**config.mk**
```make
export PLATFORM = asap7
export DESIGN_NAME = countdown_timer
export DESIGN_NICKNAME = d
export VERILOG_FILES = /design/src/rtl/countdown_pkg.sv /design/src/rtl/countdown_timer_tick_prescaler.sv /design/src/rtl/countdown_timer.sv
export SDC_FILE = /design/constraint.sdc
export NUM_CORES = 1
export LEC_CHECK = 0
export BUFFER_PORTS_ARGS = -buffer_cell BUFx2_ASAP7_75t_R
export CORE_MARGIN = 1.5
export CORE_UTILIZATION = 55
export CORNER = TC
export DETAILED_ROUTE_END_ITERATION = 7
export GPL_ROUTABILITY_DRIVEN = 0
export PLACE_DENSITY = 0.83
export SKIP_CTS_REPAIR_TIMING = 1
export SYNTH_ARGS = -nofsm -noshare
export SYNTH_HDL_FRONTEND = slang
export SYNTH_HIERARCHICAL = 1
export SYNTH_MINIMUM_KEEP_SIZE = 0
export SYNTH_SLANG_ARGS = --single-unit
export TNS_END_PERCENT = 100
```
**constraint.sdc**
```tcl
# times in ps, capacitances in fF
create_clock -name clk -period 610 [get_ports clk]
set_input_delay 122 -clock clk [delete_from_list [all_inputs] [get_ports clk]]
set_output_delay 122 -clock clk [all_outputs]
set_load 5 [all_outputs]
```
**src/rtl/countdown_pkg.sv**
```systemverilog
`default_nettype none
// ============================================================================
//  Module   : countdown_pkg
//  Purpose  : Shared types and helpers for the countdown_timer block.
//             State encoding for the timer FSM and the width helper for the
//             prescale counter.
//  Revision : 1.0 - initial release
// ============================================================================
package countdown_pkg;

    // Timer states; 2-bit encoding stored directly in the state register.
    typedef enum logic [1:0] {
        IDLE = 2'd0,
        RUN  = 2'd1,
        HOLD = 2'd2,
        DONE = 2'd3
    } cd_state_t;

    // Width of the prescale counter: enough bits to hold PRESCALE-1,
    // never less than one bit so PRESCALE=1 still has a legal vector.
    function automatic int prescale_width(input int prescale);
        if (prescale <= 2) begin
            return 1;
        end
        return $clog2(prescale);
    endfunction

endpackage : countdown_pkg
`default_nettype wire

```
**src/rtl/countdown_timer_tick_prescaler.sv**
```systemverilog
`default_nettype none
// ============================================================================
//  Module   : tick_prescaler
//  Purpose  : Divides the clock by PRESCALE while 'run' is high. 'strobe'
//             marks the cycle whose edge should decrement the timer. The
//             count holds whenever 'run' is low, which gives the parent an
//             exact pause/resume without extra bookkeeping. 'clr' restarts
//             the division from zero.
//  Revision : 1.0 - initial release
// ============================================================================
module tick_prescaler
    import countdown_pkg::*;
#(
    parameter int PRESCALE = 1
) (
    input  logic clk,
    input  logic reset,
    input  logic run,
    input  logic clr,
    output logic strobe
);

    localparam int             c_W    = prescale_width(PRESCALE);
    localparam logic [c_W-1:0] c_LAST = c_W'(PRESCALE - 1);
    localparam logic [c_W-1:0] c_ONE  = c_W'(1);

    logic [c_W-1:0] r_cnt;
    logic           w_at_last;

    assign w_at_last = (r_cnt == c_LAST);
    assign strobe    = run && w_at_last;

    // Prescale count: clear on request, advance only while running,
    // wrap to zero on the strobe cycle, otherwise hold.
    always_ff @(posedge clk or posedge reset) begin
        if (reset) begin
            r_cnt <= '0;
        end else if (clr) begin
            r_cnt <= '0;
        end else if (run) begin
            r_cnt <= w_at_last ? '0 : (r_cnt + c_ONE);
        end
    end

endmodule : tick_prescaler
`default_nettype wire

```
**src/rtl/countdown_timer.sv**
```systemverilog
`default_nettype none
// ============================================================================
//  Module   : countdown_timer
//  Purpose  : Loadable down-counter. A loaded value is counted down once
//             every PRESCALE clocks after 'start'; 'pause' freezes the count
//             and prescale phase, a later 'start' resumes exactly. On expiry
//             q reaches 0 and zero_tick pulses for one cycle.
//  Options  : COUNTDOWN_AUTO_RELOAD_EN - on expiry reload q from the value
//             captured at the last accepted load and keep running (a zero
//             reload value still finishes in DONE).
//  Revision : 1.0 - initial release
// ============================================================================
module countdown_timer
    import countdown_pkg::*;
#(
    parameter int N        = 8,
    parameter int PRESCALE = 1
) (
    input  logic         clk,
    input  logic         reset,
    input  logic         load,
    input  logic [N-1:0] load_val,
    input  logic         start,
    input  logic         pause,
    output logic [N-1:0] q,
    output logic         busy,
    output logic         zero_tick
);

    localparam logic [N-1:0] c_ONE = N'(1);

    cd_state_t    r_state;
    logic [N-1:0] r_q;
    logic         r_zero_tick;

`ifdef COUNTDOWN_AUTO_RELOAD_EN
    logic [N-1:0] r_reload;
`endif

    logic w_q_zero;
    logic w_is_run;
    logic w_run;
    logic w_start_ok;
    logic w_clr;
    logic w_strobe;

    // Decode of current state and the start qualification shared by the
    // FSM and the prescaler. Load outranks start in every non-RUN state,
    // and a start on an empty count is ignored.
    assign w_q_zero   = (r_q == '0);
    assign w_is_run   = (r_state == RUN);
    assign w_run      = w_is_run && !pause;
    assign w_start_ok = !w_is_run && !load && start && !w_q_zero;
    // Resuming from HOLD keeps the prescale phase; a fresh start restarts it.
    assign w_clr      = w_start_ok && (r_state != HOLD);

    tick_prescaler #(
        .PRESCALE (PRESCALE)
    ) u_prescaler (
        .clk    (clk),
        .reset  (reset),
        .run    (w_run),
        .clr    (w_clr),
        .strobe (w_strobe)
    );

    // Timer FSM together with the count, expiry pulse and reload registers.
    always_ff @(posedge clk or posedge reset) begin
        if (reset) begin
            r_state     <= IDLE;
            r_q         <= '0;
            r_zero_tick <= 1'b0;
`ifdef COUNTDOWN_AUTO_RELOAD_EN
            r_reload    <= '0;
`endif
        end else begin
            r_zero_tick <= 1'b0;
            case (r_state)
                RUN: begin
                    if (pause) begin
                        r_state <= HOLD;
                    end else if (w_strobe && !w_q_zero) begin
                        if (r_q == c_ONE) begin
                            r_zero_tick <= 1'b1;
`ifdef COUNTDOWN_AUTO_RELOAD_EN
                            if (r_reload != '0) begin
                                r_q <= r_reload;
                            end else begin
                                r_q     <= '0;
                                r_state <= DONE;
                            end
`else
                            r_q     <= '0;
                            r_state <= DONE;
`endif
                        end else begin
                            r_q <= r_q - c_ONE;
                        end
                    end
                end
                default: begin
                    // IDLE, HOLD and DONE share the load > start priority.
                    if (load) begin
                        r_q     <= load_val;
                        r_state <= IDLE;
`ifdef COUNTDOWN_AUTO_RELOAD_EN
                        r_reload <= load_val;
`endif
                    end else if (w_start_ok) begin
                        r_state <= RUN;
                    end
                end
            endcase
        end
    end

    assign q         = r_q;
    assign busy      = (r_state == RUN) || (r_state == HOLD);
    assign zero_tick = r_zero_tick;

endmodule : countdown_timer
`default_nettype wire

```
**asap7_excerpts/config.mk**
```make
# Some lines of asap7/config.mk
# A value set with ?= is a default, which the design's own settings replace.
export DONT_USE_CELLS          = *x1p*_ASAP7* *xp*_ASAP7*
export DONT_USE_CELLS          += SDF* ICG*
export IO_PLACER_H             ?= M4
export IO_PLACER_V             ?= M5
export MIN_ROUTING_LAYER       ?= M2
export MIN_CLK_ROUTING_LAYER   ?= M4
export MAX_ROUTING_LAYER       ?= M7
```
**asap7_excerpts/tech.lef**
```lef
# Some lines of asap7/lef/asap7_tech_1x_201209.lef
LAYER M2
  TYPE ROUTING ;
  DIRECTION HORIZONTAL ;
  WIDTH 0.018 ;
  PITCH 0.045 0.036 ;
END M2
LAYER M3
  TYPE ROUTING ;
  DIRECTION VERTICAL ;
  PITCH 0.036 ;
  WIDTH 0.018 ;
END M3
LAYER M4
  TYPE ROUTING ;
  DIRECTION HORIZONTAL ;
  PITCH 0.048 ;
  WIDTH 0.024 ;
END M4
LAYER M5
  TYPE ROUTING ;
  DIRECTION VERTICAL ;
  PITCH 0.048 ;
  WIDTH 0.024 ;
END M5
LAYER M6
  TYPE ROUTING ;
  DIRECTION HORIZONTAL ;
  PITCH 0.064 ;
  WIDTH 0.032 ;
END M6
LAYER M7
  TYPE ROUTING ;
  DIRECTION VERTICAL ;
  PITCH 0.064 ;
  WIDTH 0.032 ;
  TYPE ROUTING ;
  DIRECTION VERTICAL ;
END M7
# Some lines of asap7/lef/asap7sc7p5t_28_R_1x_220121a.lef
SITE asap7sc7p5t
  CLASS CORE ;
  SIZE 0.054 BY 0.270 ;
END asap7sc7p5t
```
**asap7_excerpts/setRC.tcl**
```tcl
# Some lines of asap7/setRC.tcl
# kohm/um and fF/um, for estimates until the routed wires are extracted.
set_layer_rc -layer M2 -resistance 4.62311E-02 -capacitance 1.84542E-01
set_layer_rc -layer M3 -resistance 3.63251E-02 -capacitance 1.53955E-01
set_layer_rc -layer M4 -resistance 2.03083E-02 -capacitance 1.89434E-01
set_layer_rc -layer M5 -resistance 1.93005E-02 -capacitance 1.71593E-01
set_layer_rc -layer M6 -resistance 1.18619E-02 -capacitance 1.76146E-01
set_layer_rc -layer M7 -resistance 1.25311E-02 -capacitance 1.47030E-01
set_wire_rc -signal -resistance 3.23151E-02 -capacitance 1.73323E-01
set_wire_rc -clock -resistance 5.13971E-02 -capacitance 1.44549E-01
```
**asap7_excerpts/cells.lib**
```liberty
/* Excerpt of the cell library that the flow read, with its values unchanged. Cells: for some kinds
   of gate, the type with the most instances after synthesis of run 1. It also covers part of the
   worst setup path after synthesis of run 1. Some of that path's arcs have their delay table, with
   only the index points near the path's slews and loads. Where several tables fit an arc's edges,
   the slowest sets its delay; tables that set no delay on this path are left out. The other tables
   are samples, cut to their first index points. All files have the units and conditions of the
   first. Other cells, attributes and tables are omitted. */
/* asap7/lib/NLDM/asap7sc7p5t_AO_RVT_TT_nldm_211120.lib.gz */
library (asap7sc7p5t_AO_RVT_TT_nldm_211120) {
  delay_model : table_lookup;
  capacitive_load_unit (1,ff);
  leakage_power_unit : "1pW";
  time_unit : "1ps";
  voltage_unit : "1V";
  nom_temperature : 25;
  nom_voltage : 0.7;
  operating_conditions (PVT_0P7V_25C) {
    process : 1;
    temperature : 25;
    voltage : 0.7;
  }
  lu_table_template (delay_template_7x7_x1) {
    variable_1 : input_net_transition;
    variable_2 : total_output_net_capacitance;
  }
  cell (AO32x2_ASAP7_75t_R) {
    area : 0.13122;
    pin (Y) {
      direction : output;
      function : "(A1 * A2 * A3) + (B1 * B2)";
      max_capacitance : 92.16;
      timing () {
        related_pin : "B1";
        timing_sense : positive_unate;
        timing_type : combinational;
        when : "(A1 * A2 * !A3 * B2)";
        cell_rise (delay_template_7x7_x1) {
          index_1 ("40, 80, 160");
          index_2 ("1.44, 2.88, 5.76");
          values ( \
            "39.1005, 43.525, 50.7748", \
            "48.8237, 53.4369, 60.8413", \
            "61.8736, 66.8508, 74.5624" \
          );
        }
      }
    }
    pin (A1) {
      direction : input;
      capacitance : 0.508399;
    }
    pin (A2) {
      direction : input;
      capacitance : 0.416656;
    }
    pin (A3) {
      direction : input;
      capacitance : 0.463995;
    }
    pin (B1) {
      direction : input;
      capacitance : 0.444464;
    }
    pin (B2) {
      direction : input;
      capacitance : 0.401344;
    }
  }
  cell (AOI22x1_ASAP7_75t_R) {
    area : 0.1458;
    leakage_power () {
      value : 176.342;
    }
    pin (Y) {
      direction : output;
      function : "(!A1 * !B1) + (!A1 * !B2) + (!A2 * !B1) + (!A2 * !B2)";
      max_capacitance : 46.08;
    }
    pin (A1) {
      direction : input;
      capacitance : 1.07125;
    }
    pin (A2) {
      direction : input;
      capacitance : 1.20547;
    }
    pin (B1) {
      direction : input;
      capacitance : 0.977455;
    }
    pin (B2) {
      direction : input;
      capacitance : 1.12135;
    }
  }
}
/* asap7/lib/NLDM/asap7sc7p5t_INVBUF_RVT_TT_nldm_220122.lib.gz */
library (asap7sc7p5t_INVBUF_RVT_TT_nldm_211120) {
  lu_table_template (delay_template_7x7_x1) {
    variable_1 : input_net_transition;
    variable_2 : total_output_net_capacitance;
  }
  power_lut_template (power_template_7x7_x1) {
    variable_1 : input_transition_time;
    variable_2 : total_output_net_capacitance;
  }
  cell (BUFx2_ASAP7_75t_R) {
    area : 0.0729;
    pin (Y) {
      direction : output;
      function : "A";
      max_capacitance : 92.16;
      timing () {
        related_pin : "A";
        timing_sense : positive_unate;
        timing_type : combinational;
        cell_rise (delay_template_7x7_x1) {
          index_1 ("20, 40");
          index_2 ("1.44, 2.88, 5.76");
          values ( \
            "22.2077, 25.515, 31.5351", \
            "27.6291, 31.04, 37.1229" \
          );
        }
      }
    }
    pin (A) {
      direction : input;
      capacitance : 0.534279;
    }
  }
  cell (INVx1_ASAP7_75t_R) {
    area : 0.04374;
    leakage_power () {
      value : 51.1588;
    }
    pin (Y) {
      direction : output;
      function : "!A";
      max_capacitance : 46.08;
      timing () {
        related_pin : "A";
        timing_sense : negative_unate;
        timing_type : combinational;
        cell_rise (delay_template_7x7_x1) {
          index_1 ("5, 10");
          index_2 ("0.72, 1.44");
          values ( \
            "6.90715, 9.84125", \
            "8.69936, 11.6159" \
          );
        }
      }
      internal_power () {
        related_pin : "A";
        rise_power (power_template_7x7_x1) {
          index_1 ("5, 10");
          index_2 ("0.72, 1.44, 2.88");
          values ( \
            "0.121576, 0.124757, 0.126906", \
            "0.116237, 0.119238, 0.120157" \
          );
        }
      }
    }
    pin (A) {
      direction : input;
      capacitance : 0.619928;
    }
  }
}
/* asap7/lib/NLDM/asap7sc7p5t_OA_RVT_TT_nldm_211120.lib.gz */
library (asap7sc7p5t_OA_RVT_TT_nldm_211120) {
  lu_table_template (delay_template_7x7_x1) {
    variable_1 : input_net_transition;
    variable_2 : total_output_net_capacitance;
  }
  cell (OAI21x1_ASAP7_75t_R) {
    area : 0.11664;
    pin (Y) {
      direction : output;
      function : "(!A1 * !A2) + (!B)";
      max_capacitance : 46.08;
      timing () {
        related_pin : "A1";
        timing_sense : negative_unate;
        timing_type : combinational;
        cell_rise (delay_template_7x7_x1) {
          index_1 ("20, 40");
          index_2 ("1.44, 2.88, 5.76, 11.52");
          values ( \
            "18.023, 23.7343, 34.8714, 57.1136", \
            "23.4895, 30.292, 41.7025, 63.7443" \
          );
        }
      }
    }
    pin (A1) {
      direction : input;
      capacitance : 1.1124;
    }
    pin (A2) {
      direction : input;
      capacitance : 0.952497;
    }
    pin (B) {
      direction : input;
      capacitance : 1.25069;
    }
  }
}
/* asap7/lib/NLDM/asap7sc7p5t_SEQ_RVT_TT_nldm_220123.lib */
library (asap7sc7p5t_SEQ_RVT_TT_nldm_220123) {
  power_lut_template (passive_power_template_7x1) {
    variable_1 : input_transition_time;
  }
  cell (DFFASRHQNx1_ASAP7_75t_R) {
    area : 0.37908;
    leakage_power () {
      value : 288.555;
    }
    pin (QN) {
      direction : output;
      function : "IQN";
      max_capacitance : 46.08;
    }
    pin (CLK) {
      direction : input;
      capacitance : 0.462899;
      internal_power () {
        when : "(!D * !RESETN * !SETN * !QN)";
        rise_power (passive_power_template_7x1) {
          index_1 ("5, 10");
          values ( \
            "0.267014, 0.264108" \
          );
        }
      }
    }
    pin (D) {
      direction : input;
      capacitance : 0.561679;
    }
    pin (RESETN) {
      direction : input;
      capacitance : 0.73979;
    }
    pin (SETN) {
      direction : input;
      capacitance : 1.07945;
    }
    ff (IQN,IQNN) {
      clear : "!SETN";
      clocked_on : "CLK";
      next_state : "!D";
      preset : "!RESETN";
    }
  }
}
/* asap7/lib/NLDM/asap7sc7p5t_SIMPLE_RVT_TT_nldm_211120.lib.gz */
library (asap7sc7p5t_SIMPLE_RVT_TT_nldm_211120) {
  lu_table_template (delay_template_7x7_x1) {
    variable_1 : input_net_transition;
    variable_2 : total_output_net_capacitance;
  }
  cell (AND2x2_ASAP7_75t_R) {
    area : 0.08748;
    leakage_power () {
      value : 149.786;
    }
    pin (Y) {
      direction : output;
      function : "(A * B)";
      max_capacitance : 92.16;
    }
    pin (A) {
      direction : input;
      capacitance : 0.483326;
    }
    pin (B) {
      direction : input;
      capacitance : 0.526322;
    }
  }
  cell (AND3x1_ASAP7_75t_R) {
    area : 0.08748;
    pin (Y) {
      direction : output;
      function : "(A * B * C)";
      max_capacitance : 46.08;
      timing () {
        related_pin : "C";
        timing_sense : positive_unate;
        timing_type : combinational;
        cell_rise (delay_template_7x7_x1) {
          index_1 ("10, 20");
          index_2 ("1.44, 2.88, 5.76");
          values ( \
            "28.0267, 34.4878, 46.3021", \
            "29.7683, 36.2138, 48.0218" \
          );
        }
      }
    }
    pin (A) {
      direction : input;
      capacitance : 0.589755;
    }
    pin (B) {
      direction : input;
      capacitance : 0.553015;
    }
    pin (C) {
      direction : input;
      capacitance : 0.55229;
    }
  }
  cell (NAND2x1_ASAP7_75t_R) {
    area : 0.08748;
    leakage_power () {
      value : 91.2355;
    }
    pin (Y) {
      direction : output;
      function : "(!A) + (!B)";
      max_capacitance : 46.08;
    }
    pin (A) {
      direction : input;
      capacitance : 0.990183;
    }
    pin (B) {
      direction : input;
      capacitance : 0.990331;
    }
  }
  cell (OR4x2_ASAP7_75t_R) {
    area : 0.11664;
    pin (Y) {
      direction : output;
      function : "(A) + (B) + (C) + (D)";
      max_capacitance : 92.16;
      timing () {
        related_pin : "D";
        timing_sense : positive_unate;
        timing_type : combinational;
        cell_fall (delay_template_7x7_x1) {
          index_1 ("5, 10, 20");
          index_2 ("1.44, 2.88, 5.76");
          values ( \
            "45.4296, 50.1401, 57.5439", \
            "46.4845, 51.2015, 58.6112", \
            "48.3462, 53.0483, 60.4721" \
          );
        }
      }
    }
    pin (A) {
      direction : input;
      capacitance : 0.594252;
    }
    pin (B) {
      direction : input;
      capacitance : 0.551577;
    }
    pin (C) {
      direction : input;
      capacitance : 0.548324;
    }
    pin (D) {
      direction : input;
      capacitance : 0.565738;
    }
  }
}
```
# == Yosys cells after proc, flatten, opt, wreduce, memory -nomap -nowiden ==
# Index checks and enable logic that the tools add are counted.
# Widths: inputs -> output; s select.
# op_classes
muxes,18
n_reduce_logical,18
n_eq_ne,8
bitwise_logic,1
addsub,2
# ops
cell,n
$mux 8,5
$mux 2,6
$eq 8x1->1 const B,1
$logic_not 8->1,1
$sub 8x1->8 const B,1
$logic_and 1x1->1,7
$mux 1,7
$ne 3x2->1 const B,2
$reduce_and 3->1,2
$logic_not 1->1,4
$ne 2x2->1 const B,2
$reduce_bool 2->1,2
$reduce_bool 3->1,1
$eq 2x1->1 const B,1
$eq 2x2->1 const B,1
$ne 2x1->1 const B,1
$add 1x1->1 const B,1
$logic_or 1x1->1,1
$not 1->1,1
# totals
ff_bits,12
output_inout_bits,10
input_bits,13

# == Depth between registers and ports, before layout ==
# Gate-level depths: netlist of run 1.
# depth
depth_word,8
depth_mapped,7
ltp_nobuf,6

# == Cells and area by module ==
# Netlist of run 1, hierarchy kept.
# modules_own_cells
module,seq_area_each_um2,cells_each,area_each_um2,n_inst
countdown_timer,4.170,86,10.964,1
tick_prescaler,0.000,1,0.073,1

# == Worst setup path after synthesis of run 1 ==
# No wires, ideal clock.
# synth_path
path_kind,in2reg
from,in pause
to,reg r_q[3] (netlist: q[3])
stages,7
arrival_ps,322.2
setup_slack_ps,265.8
required_time_ps,588.0
path_buffers,1
path_cell_list,INVx1 > AND3x1 > BUFx2 > INVx1 > OR4x2 > OAI21x1 > AO32x2
# synth_between
elab_chain_len,6
# synth_lines
item,line,rtl
from (decl),countdown_timer.sv:24,"input logic pause,"
$logic_not 1->1,countdown_timer.sv:52,assign w_run = w_is_run && !pause;
$logic_and 1x1->1,countdown_timer.sv:52,
net w_run,countdown_timer.sv:42,logic w_run;
$logic_and 1x1->1,countdown_timer_tick_prescaler.sv:31,assign strobe = run && w_at_last;
net w_strobe,countdown_timer.sv:45,logic w_strobe;
$logic_and 1x1->1,countdown_timer.sv:82,end else if (w_strobe && !w_q_zero) begin
$ne 2x1->1 (no line),-,
$reduce_and 3->1 (no line),-,
to (signal assigned),countdown_timer.sv:97,r_q <= r_q - c_ONE;
to (signal assigned),countdown_timer.sv:104,r_q <= load_val;
to (decl),countdown_timer.sv:33,logic [N-1:0] r_q;
# The timed path passes the listed nets, and every way through them passes these cells.
# A chain may end at the register's enable or synchronous reset.

# == Final worst setup path of run 1 ==
# layout_path
from,reg r_state[0]
to,out busy
# layout_between
elab_chain_len,2
# layout_lines
item,line,rtl
from (decl),countdown_timer.sv:32,cd_state_t r_state;
from (signal assigned),countdown_timer.sv:70,r_state <= IDLE;
from (signal assigned),countdown_timer.sv:81,r_state <= HOLD;
from (signal assigned),countdown_timer.sv:94,r_state <= DONE;
$eq 2x1->1 / $eq 2x2->1 (equally long branches),countdown_timer.sv:118,assign busy = (r_state == RUN) || (r_state == HOLD);
$logic_or 1x1->1 (*),countdown_timer.sv:118,
to (decl),countdown_timer.sv:26,"output logic busy,"
# Mark *: on every way between the ends. The rest lies on a longest branch, timed or not.

# == Use of the excerpt's cells after synthesis of run 1 ==
# synth_cell_usage
cell,n,total_area_um2
INVx1,19,0.831
DFFASRHQNx1,11,4.170
NAND2x1,7,0.612
AND2x2,6,0.525
AOI22x1,4,0.583
AND3x1,3,0.262
OAI21x1,2,0.233
OR4x2,2,0.233
BUFx2,2,0.146
AO32x2,1,0.131
types not in the excerpt (18),30,3.310
all cells,87,11.037

# == Worst setup path after synthesis of run 1, arc by arc ==
# No wires, ideal clock.
# synth_path_start
path_kind,in2reg
port_arrival_ps,122.0
# synth_arcs
cell,arc,edge_in_out,input_transition_ps,fanout,output_load_fF,cell_delay_ps
INVx1,A to Y,fall to rise,0.0,2,1.02,6.3
AND3x1,C to Y,rise to rise,10.5,3,1.58,28.8
BUFx2,A to Y,rise to rise,20.7,3,1.69,23.0
INVx1,A to Y,rise to fall,11.9,1,0.57,7.6
OR4x2,D to Y,fall to fall,7.4,7,4.83,55.7
OAI21x1,A1 to Y,fall to rise,29.4,6,5.75,38.1
AO32x2,B1 to Y,rise to rise,58.2,1,0.56,40.8
# synth_capture
arrival_ps,322.2
required_time_ps,588.0
setup_slack_ps,265.8

==> results of run 1 <==
[where the power goes]
group          internal, µW  total [µW]  leakage [µW]  switching (µW)
registers              27.6        36.2       0.00194            8.63
logic                  17.9        47.1       0.00663            29.3
clock network          6.64        13.7      0.000273            7.02
total                  52.1        97.0       0.00884            44.9
[final cells by class]
| type | count | area (µm²) | share of cell area |
|---|---|---|---|
| tie cells | 11 | 0.481 | 0.0346 |
| clock buffers | 4 | 0.292 | 0.0210 |
| inverters | 20 | 0.919 | 0.0661 |
| well taps | 32 | 0.933 | 0.0672 |
| flip-flops and latches | 11 | 4.17 | 0.300 |
| multi-input cells | 51 | 5.50 | 0.396 |
| repair buffers | 22 | 1.60 | 0.115 |
[per-layer routing]
| layer | vias up | GRT usage | share of wire |
|---|---|---|---|
| M3 | 60 | 0.0965 | 0.48 |
| M2 | 439 | 0.105 | 0.36 |
| M7 | - | 0 | 0 |
| M1 | 354 | - | - |
| M6 | 0 | 0 | 0 |
| M4 | 18 | 0.0203 | 0.098 |
| M5 | 0 | 0.0309 | 0.053 |
[state kept, by name, summed over array words and instances (netlist names)]
register   flops
q              8
r_state        2
zero_tick      1
[worst register-to-register path, stage delays in order, from the launching register on]
cell and delay, ps:
DFFASRHQNx1 74, INVx1 37, AND3x1 43, INVx1 12, OR4x2 59, OAI21x1 43, AO32x2 44
[per-stage QoR]
stage / std cells / area [µm²] / hold WS (ps)
after global routing: 151 / 13.9 / 69.4
after global placement: 147 / 13.6 / 67.1
after detailed placement: 147 / 13.6 / 66.9
after CTS: 151 / 13.9 / 66.1
after floorplan: 96 / 11.4 / 62.1
final: 151 / 13.9 / 65.9
[worst max path at each step]
stage          cells after the start        from  slack, ps  endpoint
2_1_floorplan                      7       pause        266      q[3]
3_3_place_gp                       7       pause        248      q[3]
3_5_place_dp                       7       pause        243      q[3]
4_1_cts                            4  r_state[0]        236      busy
5_1_grt                            4  r_state[0]        225      busy
6_report                           4  r_state[0]        235      busy
==> results.toml, run 1 <==
[run_status]
status = "completed"

[timing]
worstMarginPinSlew_ps = 93.2
finalSetupTns_ps = 0
final_hold_viol_count = 0
skew_ps = 3.38
setup_ws_ps = 235
rsz0062_at_grt = "no"
fmax_mhz = 2670
drv_slew = 0
max_slew_margin = 0.709
fin_crit_sh = 0.614
final.min_clock_period_ps = 375
finalSetupViolations = 0

[drt]
via_count = 871
drt-wirelength-per-cell_um = 1.49
wl_m3_um = 107
m2_length_um = 82
drcViolationCount = 0
routed-wl-m4_um = 22
drtIter0Drc = 37
viasPerCell = 5.77
dr.pass1.iters = 3
detail-route-antenna-nets = 0
drt_wl_total_um = 225

[setup_path]
cp.arrival_ps = 253
timing.rr.end = "q[3]"
critPathRequiredTime_ps = 488
crit_chain = "INVx1 > NAND2x1 > NAND2x1 > BUFx2"
max_stage_delay_ps = 74
worst-r2r-setup-slack_ps = 283
cp_common_cell = "NAND2x1"
r2r_cells = 6
startpoint_type = "flop"
critPathSlowestCell = "DFFASRHQNx1"
end_kind = "output pin"
crit_fanout = 11
timing.rr.start = "r_state[0]"
criticalPathCategory = "flop to output pin"
crit_family = "flip-flops"
crit_buf_inv = 2

[synthesis]
yosys_warnings = 33
syn_inst = 86
netlist_area_um2 = 10.9
syn_avg_cell_area_um2 = 0.127

[min_path]
holdPathStages = 1
worstHoldStart = "q[6]"
min_path_type = "flop to flop"
min_to = "q[6]"

[power_and_ir_drop]
p_total_uw = 97.0
vdd_drop_max_uv = 2600
p_leak_uw = 0.00884
p_per_area_nw_per_um2 = 6980

[clock_tree]
clk_root_buffer_cell = "BUFx2"
numCtsBuffers = 3
clkTransAtPathRegs_ps = 22
htree_num_levels = 1
clock_latency_ps = 40
cts_tree = "built"
clock_path_buffers = 2
clkSinkCount = 11

[layout]
final_cell_mix = "BUFx2, INVx1, DFFASRHQNx1, TIEHIx1, NAND2x1"
drive_above_1_share = 0.345
num_antenna_cells = 0
finalNetCount = 133
nFillCells = 104
post-route-util = 0.726
area_delta_synth_final_pct = 27.2
layout_commonest_cell = "BUFx2"

[placed_design]
dp_hpwl_um = 177
portBuffers = 22
pre_cts_ws_ps = 243

[floorplanning]
core_um2 = 19.1
initial_core_util = 0.571
fp.dieH_um = 7.46
io_pins = 23
dieArea_um2 = 55.6
num_rows = 16
die_x_um = 7.46

[global_route]
grtUsageTotal = 0.0515
grt_start_max_net_pins = 12
grt_pass1_vias = 828
grt_pass1_wl_um = 373
grt.overflow.total = 0

[job]
cap_violations = 0
No activity file was read; power rests on OpenSTA's default activity.
==> inputs of run 2 (changes only) <==
--- a/config.mk
+++ b/config.mk
@@ -7,11 +7,11 @@
 export LEC_CHECK = 0
 export BUFFER_PORTS_ARGS = -buffer_cell BUFx2_ASAP7_75t_R
 export CORE_MARGIN = 1.5
-export CORE_UTILIZATION = 55
+export CORE_UTILIZATION = 47
 export CORNER = TC
 export DETAILED_ROUTE_END_ITERATION = 7
 export GPL_ROUTABILITY_DRIVEN = 0
-export PLACE_DENSITY = 0.83
+export PLACE_DENSITY = 0.76
 export SKIP_CTS_REPAIR_TIMING = 1
 export SYNTH_ARGS = -nofsm -noshare
 export SYNTH_HDL_FRONTEND = slang
==> constraint.sdc (replaced) <==
# times in ps, capacitances in fF
create_clock -name clk -period 333 [get_ports clk]
set_input_delay 66.6 -clock clk [delete_from_list [all_inputs] [get_ports clk]]
set_output_delay 66.6 -clock clk [all_outputs]
set_load 5 [all_outputs]
==> run 2 against run 1 <==
- non-clock buffer count grew 3
- critical path depth up 1
- largest cell class unchanged
- final area up 2.3%
- die area grew 10%
- sequential share of layout area shrank 0.68 points
- core utilization is 8.2 points lower
- register-to-register slack lost 240 ps
- wire length grew 7.6%
- worst setup slack got worse by 220 ps
- critical endpoint unchanged
- first-iteration DRC count decreased by 24%
- sequential power increased by 78%
==> results.toml, run 2 (same netlist as run 1, synthesis figures left out) <==
[layout]
finalNetCount = 136
num_antenna_cells = 0
multi_input_area_um2 = 5.50
nFillCells = 144
seqCellArea_um2 = 4.17
final_cell_mix = "BUFx2, INVx1, DFFASRHQNx1, TIEHIx1, NAND2x1"
drive_above_1_share = 0.361
final_cell_area_um2 = 14.2
area_delta_synth_final_pct = 30.2
largest_reg_flops = 8
layout_commonest_cell = "BUFx2"

[placed_design]
portBuffers = 22
placed_area_um2 = 13.9
dp_hpwl_um = 193

[clock_tree]
numCtsBuffers = 3
clk_root_buffer_cell = "BUFx2"
clkSinkCount = 11
clkTransAtPathRegs_ps = 22
clock_latency_ps = 41
clock_path_buffers = 2
cts_tree = "built"
htree_num_levels = 1

[min_path]
min_path_type = "input pin to asynchronous set/reset pin"

[setup_path]
timing.rr.end = "q[1]"
crit_fanout = 11
timing.rr.start = "r_state[0]"
startpoint_type = "flop"
worst-r2r-setup-slack_ps = 46
cp.arrival_ps = 249
r2r_cells = 6
critPathRequiredTime_ps = 266
end_kind = "output pin"
criticalPathCategory = "flop to output pin"

[global_route]
grtUsageTotal = 0.0516
grt_pass1_vias = 868
grt_start_max_net_pins = 12
grt_pass1_wl_um = 397
grt.overflow.total = 0

[drt]
drcViolationCount = 0
via_count = 941
drt-wirelength-per-cell_um = 1.55
viasPerCell = 6.03
dr.pass1.iters = 2
drt_wl_total_um = 242
detail-route-antenna-nets = 0
drtIter0Drc = 28

[timing]
finalSetupViolations = 0
rsz0062_at_grt = "no"
max_slew_margin = 0.698
fmax_mhz = 3170
finalSetupTns_ps = 0
worstMarginPinSlew_ps = 96.7
hold_slack_ps = 44.3
drv_slew = 0
skew_ps = 2.55
fin_crit_sh = 0.948
final.min_clock_period_ps = 316
final_hold_viol_count = 0

[power_and_ir_drop]
p_leak_uw = 0.00920
vdd_drop_max_uv = 3900
p_per_area_nw_per_um2 = 12800

[floorplanning]
io_pins = 23
num_rows = 17
fp.dieH_um = 7.82
core_um2 = 22.1
die_x_um = 7.82
dieArea_um2 = 61.2
initial_core_util = 0.495

[run_status]
status = "completed"

[job]
cap_violations = 0
-- run 2: how the worst max path moves through the flow --
| stage | start | end | slack, ps | cells past startpoint |
|---|---|---|---|---|
| after global placement | pause | q[5] | 42 | 7 |
| after floorplan | r_state[0] | q[3] | 14 | 7 |
| after detailed placement | pause | q[5] | 36 | 7 |
| after CTS | r_state[0] | busy | 16 | 5 |
| after global routing | r_state[0] | busy | 7 | 5 |
| final | r_state[0] | busy | 17 | 5 |
-- run 2: final cells by class --
cell class	count	share of cell area
multi-input cells	51	0.387
flip-flops and latches	11	0.293
repair buffers	25	0.131
well taps	34	0.0697
inverters	20	0.0646
tie cells	11	0.0338
clock buffers	4	0.0205
-- run 2: critical path, cell delays in order (launching register included) --
cell and delay, ps:
DFFASRHQNx1 74, INVx1 20, BUFx3 25, NAND2x1 32, NAND2x1 24, BUFx2 31
-- run 2: stage by stage --
step | setup WS [ps] | power [µW] | util | cells
floorplan | 13.8 | 134 | - | 96
global placement | 42.0 | 156 | 0.631 | 152
detailed placement | 36.0 | 157 | 0.631 | 152
CTS | 15.9 | 182 | 0.644 | 156
global route | 6.52 | 188 | 0.644 | 156
finish | 17.2 | 181 | 0.644 | 156
-- run 2: per-layer routing --
layer	vias to the layer above	wire length, µm	track usage
M1	360	-	-
M2	508	93	0.109
M3	59	112	0.0969
M4	14	24	0.0227
M5	0	12	0.0252
M6	0	0	0
M7	-	0	0
-- run 2: power breakdown --
part	switching, µW	internal, µW	total (µW)
logic	55.9	35.3	91.2
registers	14.0	50.5	64.5
clock network	13.4	12.2	25.6
